[src/rtl/sqrt_handshake_responder.sv]
// ============================================================================
// Module      : sqrt_handshake_responder
// Description : Strobe/ack handshake front-end for a start/done square-root
//               core. Define SQRT_REQ_QUEUE_EN to add a 2-entry request FIFO.
// Revision    : 1.0 - initial release
// ============================================================================
`default_nettype none

module sqrt_handshake_responder #(
  parameter int SIZE       = 64,
  parameter int FLOAT_SIZE = 32
) (
  input  logic            clk,
  input  logic            rst,
  input  logic            isInputStable,
  input  logic [SIZE-1:0] in,
  input  logic            isFloat,
  output logic [SIZE-1:0] result,
  output logic            isResultStable,
  input  logic            resultAck,
  output logic            busy,
  output logic            reqDropped,
  output logic            coreStart,
  output logic [SIZE-1:0] coreIn,
  output logic            coreIsFloat,
  input  logic            coreDone,
  input  logic [SIZE-1:0] coreResult
);

  typedef enum logic [1:0] {
    IDLE        = 2'd0,
    LAUNCH      = 2'd1,
    WAIT_CORE   = 2'd2,
    HOLD_RESULT = 2'd3
  } state_t;

  state_t          state_q, state_d;
  logic [SIZE-1:0] op_q, op_d;
  logic            op_float_q, op_float_d;
  logic [SIZE-1:0] result_q, result_d;
  logic            dropped_q, dropped_d;

  logic [SIZE-1:0] in_op;
  logic [SIZE-1:0] core_res_masked;
  logic            req_while_busy;
  logic            ack_in_hold;

  // Float operands only ever carry the low FLOAT_SIZE bits towards the core.
  assign in_op           = isFloat    ? {{(SIZE-FLOAT_SIZE){1'b0}}, in[FLOAT_SIZE-1:0]}
                                      : in;
  assign core_res_masked = op_float_q ? {{(SIZE-FLOAT_SIZE){1'b0}}, coreResult[FLOAT_SIZE-1:0]}
                                      : coreResult;
  assign req_while_busy  = isInputStable && (state_q != IDLE);
  assign ack_in_hold     = resultAck && (state_q == HOLD_RESULT);

`ifdef SQRT_REQ_QUEUE_EN
  logic [SIZE-1:0] fifo_op_q  [2];
  logic [SIZE-1:0] fifo_op_d  [2];
  logic            fifo_flt_q [2];
  logic            fifo_flt_d [2];
  logic            rd_ptr_q, rd_ptr_d;
  logic [1:0]      count_q, count_d;
  logic            fifo_full;
  logic            accept;
  logic            bypass;
  logic            pop;
  logic            wr_idx;

  assign fifo_full = (count_q == 2'd2);
  assign accept    = req_while_busy && !fifo_full;
  assign pop       = ack_in_hold && (count_q != 2'd0);
  // Request arriving with the ack into an empty FIFO goes straight to launch.
  assign bypass    = ack_in_hold && (count_q == 2'd0) && accept;
  assign wr_idx    = rd_ptr_q ^ count_q[0];
`endif

  always_comb begin
    state_d    = state_q;
    op_d       = op_q;
    op_float_d = op_float_q;
    result_d   = result_q;
    dropped_d  = 1'b0;

    case (state_q)
      IDLE: begin
        if (isInputStable) begin
          op_d       = in_op;
          op_float_d = isFloat;
          state_d    = LAUNCH;
        end
      end
      LAUNCH: begin
        state_d = WAIT_CORE;
      end
      WAIT_CORE: begin
        if (coreDone) begin
          result_d = core_res_masked;
          state_d  = HOLD_RESULT;
        end
      end
      HOLD_RESULT: begin
        if (resultAck) begin
          state_d = IDLE;
        end
      end
      default: begin
        state_d = IDLE;
      end
    endcase

`ifdef SQRT_REQ_QUEUE_EN
    fifo_op_d  = fifo_op_q;
    fifo_flt_d = fifo_flt_q;
    rd_ptr_d   = rd_ptr_q;
    count_d    = count_q;
    dropped_d  = req_while_busy && fifo_full;

    if (pop) begin
      op_d       = fifo_op_q[rd_ptr_q];
      op_float_d = fifo_flt_q[rd_ptr_q];
      state_d    = LAUNCH;
      rd_ptr_d   = ~rd_ptr_q;
    end else if (bypass) begin
      op_d       = in_op;
      op_float_d = isFloat;
      state_d    = LAUNCH;
    end

    if (accept && !bypass) begin
      fifo_op_d[wr_idx]  = in_op;
      fifo_flt_d[wr_idx] = isFloat;
    end

    count_d = count_q + {1'b0, (accept && !bypass)} - {1'b0, pop};
`else
    dropped_d = req_while_busy;
`endif
  end

  always_ff @(posedge clk) begin
    if (rst) begin
      state_q    <= IDLE;
      op_q       <= '0;
      op_float_q <= 1'b0;
      result_q   <= '0;
      dropped_q  <= 1'b0;
    end else begin
      state_q    <= state_d;
      op_q       <= op_d;
      op_float_q <= op_float_d;
      result_q   <= result_d;
      dropped_q  <= dropped_d;
    end
  end

`ifdef SQRT_REQ_QUEUE_EN
  always_ff @(posedge clk) begin
    if (rst) begin
      fifo_op_q[0]  <= '0;
      fifo_op_q[1]  <= '0;
      fifo_flt_q[0] <= 1'b0;
      fifo_flt_q[1] <= 1'b0;
      rd_ptr_q      <= 1'b0;
      count_q       <= 2'd0;
    end else begin
      fifo_op_q  <= fifo_op_d;
      fifo_flt_q <= fifo_flt_d;
      rd_ptr_q   <= rd_ptr_d;
      count_q    <= count_d;
    end
  end
`endif

  assign result         = result_q;
  assign isResultStable = (state_q == HOLD_RESULT);
  assign busy           = (state_q != IDLE);
  assign reqDropped     = dropped_q;
  assign coreStart      = (state_q == LAUNCH);
  assign coreIn         = op_q;
  assign coreIsFloat    = op_float_q;

endmodule

`default_nettype wire

[config.mk]
export PLATFORM = asap7
export DESIGN_NAME = sqrt_handshake_responder
export DESIGN_NICKNAME = d
export VERILOG_FILES = /design/src/rtl/sqrt_handshake_responder.sv
export SDC_FILE = /design/constraint.sdc
export NUM_CORES = 1
export LEC_CHECK = 0
export ABC_AREA = 0
export BUFFER_PORTS_ARGS = -buffer_cell BUFx2_ASAP7_75t_R
export CORE_MARGIN = 2.5
export CORE_UTILIZATION = 42
export CORNER = TC
export DETAILED_ROUTE_END_ITERATION = 10
export PLACE_DENSITY = 0.83
export SETUP_SLACK_MARGIN = 5.0
export SYNTH_ARGS = -nofsm -noshare
export SYNTH_HDL_FRONTEND = slang
export SYNTH_SLANG_ARGS = --single-unit
[constraint.sdc]
# times in ps, capacitances in fF
create_clock -name clk -period 300 [get_ports clk]
set_clock_uncertainty 5 [all_clocks]
set_input_delay 60 -clock clk [delete_from_list [all_inputs] [get_ports clk]]
set_output_delay 60 -clock clk [all_outputs]
set_load 5 [all_outputs]
# Word level (Yosys, flattened, before mapping)
# Index checks and enable logic that the tools add are counted.
word_totals:
  output_inout_bits: 133
  rom_bits: 0
  n_memories: 0
  ff_bits: 132
  latch_bits: 0
  input_bits: 134
  word_cells: 23
  mem_bits_rw: 0
op_classes:
  div: 0
  n_shift: 0
  n_reduce_logical: 6
  eq_ne: 6
  mux: 6
  bitwise: 0
  n_mul: 0
  n_lt_le_gt_ge: 0
  addsub: 0
op_table:
  columns: ["cell", "n"]
  rows:
  - ["$mux 64", 2]
  - ["$pmux 2 s4", 1]
  - ["$mux 2", 3]
  - ["$eq 2x2->1 const B", 2]
  - ["$ne 2x2->1 const B", 2]
  - ["$reduce_and 2->1", 2]
  - ["$reduce_and 3->1", 1]
  - ["$eq 2x1->1 const B", 1]
  - ["$logic_not 2->1", 1]
  - ["$ne 2x1->1 const B", 1]
  - ["$reduce_bool 2->1", 1]
  - ["$logic_and 1x1->1", 1]

# Depth between registers and ports, before layout
# Gate-level depths: netlist of run 1.
depth:
  ltp_word: 3
  mapped_depth: 6
  depth_no_buf: 3

# Least setup slack after synthesis of run 1
# OpenSTA, ideal clock, no wires.
synth_timing:
  path_type: "reg-to-reg"
  start: "register state_q[1]"
  end: "register result_q[35] (netlist: result[35])"
  stages_incl_launch_ff: 6
  path_buffers: 3
  t_arrival_ps: 192.8
  period_less_slack_ps: 219.1
  setup_slack_ps: 80.9
  setup_time_ps: 21.3
  t_required_ps: 273.7
  cell_sequence: "DFFHQNx1 > BUFx6f > BUFx2 > BUFx2 > OR5x1 > OAI21x1"
synth_between:
  elab_chain_cells: 2
synth_lines:
  columns: ["element", "line", "source"]
  rows:
  - ["start: declaration", "37", "state_t state_q, state_d;"]
  - ["start signal: assignment", "148", "state_q <= state_d;"]
  - ["$eq 2x2->1", "84", "case (state_q)"]
  - ["$reduce_and 2->1 (no source line)", null, null]
  - ["end signal: assignment", "151", "result_q <= result_d;"]
  - ["end: declaration", "40", "logic [SIZE-1:0] result_q, result_d;"]
# Every way passes these cells.
# A chain may end at the register's enable or synchronous reset.

# Worst setup path in the final report of run 1
layout_timing:
  start: "register op_float_q (netlist: coreIsFloat)"
  end: "output port coreIsFloat"
layout_lines:
  columns: ["element", "line", "source"]
  rows:
  - ["start: declaration", "39", "logic op_float_q, op_float_d;"]
  - ["start signal: assignment", "150", "op_float_q <= op_float_d;"]
  - ["end: declaration", "25", "output logic coreIsFloat,"]
# No word-level cell between the ends.

==> impl_metrics.toml, run 1 <==
[logic_synthesis]
synthTopCellsByArea = "DFFHQNx1, INVx1, OA211x2"
synthArstFlopShare_pct = 0
ys_warn_count = 1
syn_nets = 860
postSynthAreaPerCell_sq_um = 0.119
synth_top_area_share_pct = 44.4
syn_inst = 726
netlist_area_sq_um = 86.7
synth_top_area_cell = "DFFHQNx1"
yosys-top-cells-count = "INVx1, DFFHQNx1, OR2x2"
yosys_register_bits = 132
ys.flop_type = "DFFHQNx1"
yosysSeqAreaShare_pct = 44.4
synth_cell_types = 21
yosys.cell_count.top_type = "INVx1"

[sta]
rsz0062_at_grt = "no"
worstMarginPinSlew_ps = 128
fin_hold_ws_ps = 6.71
finalCriticalPeriod_ps = 280
maxSlewHeadroom_pct = 59.9
drv_slew = 0
hold_viol = 0
fin_tns_setup_ps = 0
setup_viol = 0
max_clock_freq_mhz = 3570
min_period_over_period_pct = 93.3

[global_route]
top_usage_layer = "M2"
grt_pass1_wl_um = 3620
use_m4_pct = 7.43
first_global_vias = 6612
grtUsagem3_pct = 12.0
grt.total_usage_pct = 7.70
grt_max_degree = 69
overflow = 0
use_m2_pct = 15.2

[pwr]
p_seq_share_pct = 38.9
switching_share_pct = 26.7
internal-power_mw = 1.10
ir_drop_uv = 4370
combPwrFrac_pct = 18.6
switchingPower_mw = 0.400
p_per_area_mw_per_mm2 = 13100
clock_power_share_pct = 42.5
total_leakage_power_nw = 112

[finish]
drive_above_1_share_pct = 48.3
syn_to_final_growth_pct = 32.1
nets = 1137
n_antenna_cell = 0
fin_area_sq_um = 115
instances_no_fill = 1120

[floorplan]
rows = 52
top_level_ports = 267
die_w_um = 19.4
fp.dieH_um = 19.4
fp.coreArea_sq_um = 201
start_util_pct = 43.2
die_area_sq_um = 375

[placement]
dpl.cell_count = 1051
place_congestion = 0.537
io_buffers = 266
hpwl_um = 1850
place_area_sq_um = 105

[cts]
cts.path.max_buffers = 2
cts_htree_levels = 4
root_buffer = "BUFx4"
cts_sinks = 132
clk_latency_ps = 81
cts_tree = "built"
numCtsBuffers = 17
clkTransAtPathRegs_ps = 15

[setup_path]
crit_arrival_ps = 215
rr_startpoint = "state_q[0]"
crit_type = "reg -> out"
reg2reg_depth = 5
worstPathRequired_ps = 235
critPathCaptureType = "output pin"
start_kind = "flop"
rrSetupSlack_ps = 37
crit_fanout = 18
reg2reg_to = "result[54]"

[route]
drc = 0
wl_m4_um = 526
postRouteWirelength_um = 2460
drt-m2-wl_um = 794
via_per_inst = 6.32
first_pass_iters = 4
drtIter0Drc = 190
dr_wl_m3_um = 919
wire_per_inst_um = 2.20
num_vias = 7083
ant_nets = 0

[outcome]
status = "completed"

[job]
max-cap-violations = 0

[hold_path]
min_from = "coreResult[49]"
hold_end = "result[49]"
hold_depth = 4
hp-class = "in -> reg"
per-layer routing:
metal,vias to the layer above,share of wire (%)
M7,-,0
M6,2,0
M5,2,8.9
M4,150,21
M3,568,37
M2,3486,32
M1,2875,-
cell type report:
class	instances	area, sq um
fillers	998	86.3
multi-input cells	335	33.9
flip-flops and latches	132	38.5
well taps	104	3.03
inverters	196	8.59
repair buffers	321	24.3
clock inverters	5	0.481
clock buffers	27	5.80
cell families after synthesis:
logic type | Yosys count | share of synthesized area, %
flops | 132 | 44.4
simple gates | 236 | 25.8
buf+inv | 259 | 16.5
compound gates | 99 | 13.3
worst max path at each step:
stage                           to  slack [ps]   startpoint  cells after the start
CTS                 isResultStable          16   state_q[1]                      3
floorplan               result[35]          81   state_q[1]                      5
global route           coreIsFloat           7  coreIsFloat                      3
finish                 coreIsFloat          20  coreIsFloat                      3
detailed placement      result[54]          44   state_q[0]                      4
global placement        result[49]          47   state_q[0]                      4
power groups by stage:
stage / Clock, mW / Sequential (mW) / Combinational, mW
finish: 0.636 / 0.583 / 0.278
detailed placement: 0 / 0.600 / 0.268
floorplan: 0 / 0.597 / 0.200
CTS: 0.643 / 0.583 / 0.280
global placement: 0 / 0.600 / 0.267
global route: 0.661 / 0.583 / 0.292
cell usage in the layout (no fill, tap or decap), types with 3 or more instances in the layout:
master      n
AND3x1      3
BUFx10     20
BUFx2     299
BUFx24      3
BUFx3      14
BUFx6f      9
DFFHQNx1  130
INVx1     195
NAND2x1    34
OA211x2    65
OAI21x1    32
OR2x2      66
OR3x1      64
OR4x1      32
OR5x1      32
repair_timing:
action	in CTS	in global routing
setup buffers	3	0
endpoints found under the setup margin	3	0
hold endpoints to repair	34	0
gates resized for setup	4	0
hold buffers	34	0
worst max-delay path: stages, from the launching register on:
cell	delay [ps]
DFFHQNx1	48
INVx1	14
BUFx3	33
BUFx2	36
per-stage QoR:
stage          total power, mW  utilization [%]  worst slack (ps)
2_1_floorplan            0.797                -              80.9
3_3_place_gp             0.867             52.5              47.4
3_5_place_dp             0.868             52.5              43.5
4_1_cts                   1.51             57.0              16.5
5_1_grt                   1.54             57.0              6.70
6_report                  1.50             57.0              20.0
registers in the layout, indices dropped and copies added (netlist names):
register and count:
coreIn 64, reqDropped 1, state_q 2, result 64, coreIsFloat 1
Note: power is estimated with default switching activity, not from simulation.
==> run 2: changes to the inputs <==
--- a/config.mk
+++ b/config.mk
@@ -11,6 +11,7 @@
 export CORE_UTILIZATION = 42
 export CORNER = TC
 export DETAILED_ROUTE_END_ITERATION = 10
+export GPL_TIMING_DRIVEN = 0
 export PLACE_DENSITY = 0.83
 export SETUP_SLACK_MARGIN = 5.0
 export SYNTH_ARGS = -nofsm -noshare
==> impl_metrics.toml, run 2 (same netlist as run 1, synthesis figures left out) <==
[sta]
fin_tns_setup_ps = 0
hold_viol = 0
drv_slew = 0
maxSlewHeadroom_pct = 80.0
finalCriticalPeriod_ps = 289
min_period_over_period_pct = 96.3
max_clock_freq_mhz = 3460
fin_hold_ws_ps = 2.68
rsz0062_at_grt = "yes"
setup_viol = 0
worstMarginPinSlew_ps = 64.1

[finish]
n_antenna_cell = 0
nets = 1180
syn_to_final_growth_pct = 37.0
final_common_cell = "BUFx2"
utilization_pct = 59.1
layout_common_cells = "BUFx2, INVx1, DFFHQNx1"
drive_above_1_share_pct = 50.4

[setup_path]
reg2reg_depth = 7
reg2reg_to = "coreIn[44]"
rrSetupSlack_ps = 54
crit_type = "reg -> out"
worstPathRequired_ps = 235
crit_fanout = 10
critPathCaptureType = "output pin"
rr_startpoint = "state_q[1]"
crit_arrival_ps = 224
start_kind = "flop"

[global_route]
grt.total_usage_pct = 8.09
first_global_vias = 6892
grt_max_degree = 17
grt_pass1_wl_um = 3750
overflow = 0

[route]
drc = 0
postRouteWirelength_um = 2610
wire_per_inst_um = 2.24
drtIter0Drc = 185
via_per_inst = 6.21
ant_nets = 0
first_pass_iters = 4
num_vias = 7219

[floorplan]
start_util_pct = 43.2
rows = 52
die_area_sq_um = 375
top_level_ports = 267
fp.dieH_um = 19.4
fp.coreArea_sq_um = 201
die_w_um = 19.4

[hold_path]
hold_end = "coreIn[50]"
hp-class = "in -> reg"
min_from = "in[50]"
hold_depth = 4

[outcome]
status = "completed"

[pwr]
total_leakage_power_nw = 117
power_mw = 1.55
ir_drop_uv = 4790
p_per_area_mw_per_mm2 = 13100

[cts]
cts_sinks = 132
cts_tree = "built"
cts.path.max_buffers = 2
root_buffer = "BUFx4"
clkTransAtPathRegs_ps = 15
cts_htree_levels = 4
clk_latency_ps = 82
numCtsBuffers = 17

[placement]
hpwl_um = 2090
io_buffers = 266
place_congestion = 0.543

[job]
max-cap-violations = 0
## run 2: cell count changes in the layout (fill, tap and decap cells not counted), moves of 2 or more
cell	before	now
BUFx12f	0	3
BUFx2	299	339
BUFx3	14	11
BUFx4f	2	4
DFFHQNx1	130	132
DFFHQNx2	2	0
## run 2: power breakdown
group | total, mW | switching, mW | internal, mW | leakage [nW]
Clock | 0.668 | 0.225 | 0.444 | 9.95
Combinational | 0.302 | 0.172 | 0.131 | 77.8
Sequential | 0.582 | 0.0116 | 0.571 | 29.3
## run 2: timing repair
item | CTS | global route
setup endpoints to repair | 4 | 4
gates cloned | 0 | 0
hold buffers | 20 | 12
hold endpoints to repair | 20 | 12
pin swaps | 0 | 1
gates resized for setup | 15 | 3
setup buffers | 2 | 1
## run 2: final cells by class
cell class,instances,area [sq um]
fill,1072,82.1
clock buffer,28,6.24
multi-input combinational,335,34.0
tap,104,3.03
sequential,132,38.5
timing repair buffer,301,22.2
clock inverter,4,0.394
buffer,63,5.92
inverter,196,8.59
## run 2: critical path: stages (launching register included)
cell,delay [ps]
DFFHQNx1,55
BUFx6f,22
BUFx6f,23
NOR2x2,16
BUFx4f,24
## run 2: how the worst max path moves through the flow
stage	depth (start not counted)	startpoint	end
after floorplan	5	state_q[1]	result[35]
after global placement	5	rst	result[61]
after detailed placement	4	state_q[1]	busy
after CTS	4	state_q[1]	busy
after global routing	4	state_q[1]	isResultStable
final	4	state_q[1]	isResultStable
## run 2: through the flow
step	cell area, sq um	instances	worst slack [ps]
after floorplan	86.7	726	80.9
after global placement	109	1096	59.2
after detailed placement	109	1096	58.4
after CTS	118	1150	5.78
after global routing	119	1163	1.60
final	119	1163	11.2
## run 2: per-layer routing
metal	global-route usage (%)	up-vias	wire [um]
M6	0	2	0
M3	12.9	517	975
M5	4.37	2	239
M4	7.28	139	493
M2	16.0	3598	899
M1	-	2961	-
M7	0	-	0
==> run 3: changes to the inputs <==
==> constraint.sdc (replaced) <==
# times in ps, capacitances in fF
create_clock -name clk -period 300 [get_ports clk]
set_clock_uncertainty 5 [all_clocks]
set_input_delay 45 -clock clk [delete_from_list [all_inputs] [get_ports clk]]
set_output_delay 45 -clock clk [all_outputs]
set_load 5 [all_outputs]
==> impl_metrics.toml, run 3 (same netlist as run 1, synthesis figures left out) <==
[setup_path]
cpMaxStageDelayCell = "DFFHQNx1"
critPathCaptureType = "output pin"
crit_path_end = "isResultStable"
reg2reg_depth = 7
slowest_delay_ps = 55
critPathTopFamily = "buffers and inverters"
rrSetupSlack_ps = 55
rr_startpoint = "state_q[1]"
crit_start = "state_q[1]"
crit_type = "reg -> out"
reg2reg_to = "coreIn[47]"
crit_arrival_ps = 233
crit_cells = 4
crit_buf_inv = 3
crit_chain = "BUFx6f, BUFx4f, NOR2x1, BUFx3"
crit_fanout = 10
worstPathRequired_ps = 250
start_kind = "flop"

[global_route]
grt_max_degree = 17
grt.total_usage_pct = 8.29
grt_pass1_wl_um = 3870
top_usage_layer = "M2"
use_m4_pct = 6.97
first_global_vias = 7140
overflow = 0
grtUsagem3_pct = 13.8
use_m2_pct = 16.6

[pwr]
total_leakage_power_nw = 119
ir_drop_uv = 4810
combPwrFrac_pct = 19.8
internal-power_mw = 1.15
clock_power_share_pct = 42.9
p_seq_share_pct = 37.3
switching_share_pct = 26.3
power_mw = 1.56
switchingPower_mw = 0.410
p_per_area_mw_per_mm2 = 12800

[route]
num_vias = 7444
postRouteWirelength_um = 2660
via_per_inst = 6.19
drc = 0
first_pass_iters = 4
ant_nets = 0
drtIter0Drc = 176
wire_per_inst_um = 2.21

[floorplan]
die_w_um = 19.4
die_area_sq_um = 375
top_level_ports = 267
fp.coreArea_sq_um = 201
fp.dieH_um = 19.4
start_util_pct = 43.2
rows = 52

[cts]
numCtsBuffers = 17
clkTransAtPathRegs_ps = 15
cts_tree = "built"
cts_htree_levels = 4
clk_latency_ps = 82
root_buffer = "BUFx4"
cts_sinks = 132
cts.path.max_buffers = 2

[finish]
drive_above_1_share_pct = 52.0
nFillCells = 1032
syn_to_final_growth_pct = 40.1
nets = 1220
layout_common_cells = "BUFx2, INVx1, DFFHQNx1"
n_antenna_cell = 0
final_common_cell = "BUFx2"
fin_area_sq_um = 121

[placement]
place_area_sq_um = 109
io_buffers = 266
hpwl_um = 2090
place_congestion = 0.543

[sta]
min_period_over_period_pct = 94.5
finalCriticalPeriod_ps = 283
hold_viol = 0
worstMarginPinSlew_ps = 62.9
setup_viol = 0
maxSlewHeadroom_pct = 80.3
rsz0062_at_grt = "no"
max_clock_freq_mhz = 3530
drv_slew = 0
fin_tns_setup_ps = 0

[outcome]
status = "completed"

[job]
max-cap-violations = 0

[hold_path]
hp-class = "in -> reg"
run 3: worst reg2reg max path, stage by stage (launching register included):
cell and delay [ps]:
DFFHQNx1 54, BUFx6f 23, BUFx3 21, AND3x1 24
BUFx6f 25, BUFx3 28, OR3x1 36, NAND2x1 14
run 3: per-layer routing:
layer	routed length [um]	share of wire (%)
M7	0	0
M6	0	0
M5	228	8.6
M4	485	18
M3	1030	39
M2	921	35
run 3: area by class of cell:
| class | instances | area (sq um) | area share (%) |
|---|---|---|---|
| buffer | 63 | 5.83 | 4.80 |
| timing repair buffer | 341 | 24.9 | 20.5 |
| inverter | 196 | 8.57 | 7.06 |
| sequential | 132 | 38.5 | 31.7 |
| multi-input combinational | 335 | 33.9 | 28.0 |
| tap | 104 | 3.03 | 2.50 |
| clock inverter | 4 | 0.394 | 0.324 |
| clock buffer | 28 | 6.24 | 5.14 |
run 3: worst min-delay path by stage:
stage,from,depth (start not counted),slack (ps),endpoint
2_1_floorplan,isInputStable,1,42,reqDropped
3_3_place_gp,coreIn[47],2,59,coreIn[47]
3_5_place_dp,coreIn[57],2,58,coreIn[57]
4_1_cts,in[37],5,0.6,coreIn[37]
5_1_grt,in[44],5,0.03,coreIn[44]
6_report,in[37],5,3,coreIn[37]
run 3: repair_timing:
action / 4_1_cts / 5_1_grt
setup endpoints to repair: 3 / 2
endpoints found under the hold margin: 66 / 3
cloned: 0 / 0
hold buffers: 70 / 3
gates resized for setup: 6 / 2
setup buffers: 2 / 0
run 3: per-stage QoR:
| step | instances | worst slack, ps | hold WS (ps) | utilization, % |
|---|---|---|---|---|
| floorplan | 726 | 80.9 | 41.9 | - |
| detailed placement | 1096 | 62.1 | 58.3 | 54.3 |
| global placement | 1096 | 65.1 | 58.5 | 54.3 |
| global route | 1203 | 5.27 | 0.0346 | 60.4 |
| CTS | 1200 | 8.71 | 0.649 | 60.3 |
| finish | 1203 | 16.6 | 2.78 | 60.4 |
run 3: power by group through the flow:
stage	Clock (mW)	Sequential [mW]	Combinational [mW]
2_1_floorplan	0	0.597	0.200
3_3_place_gp	0	0.598	0.289
3_5_place_dp	0	0.598	0.291
4_1_cts	0.674	0.583	0.310
5_1_grt	0.690	0.583	0.323
6_report	0.669	0.582	0.309
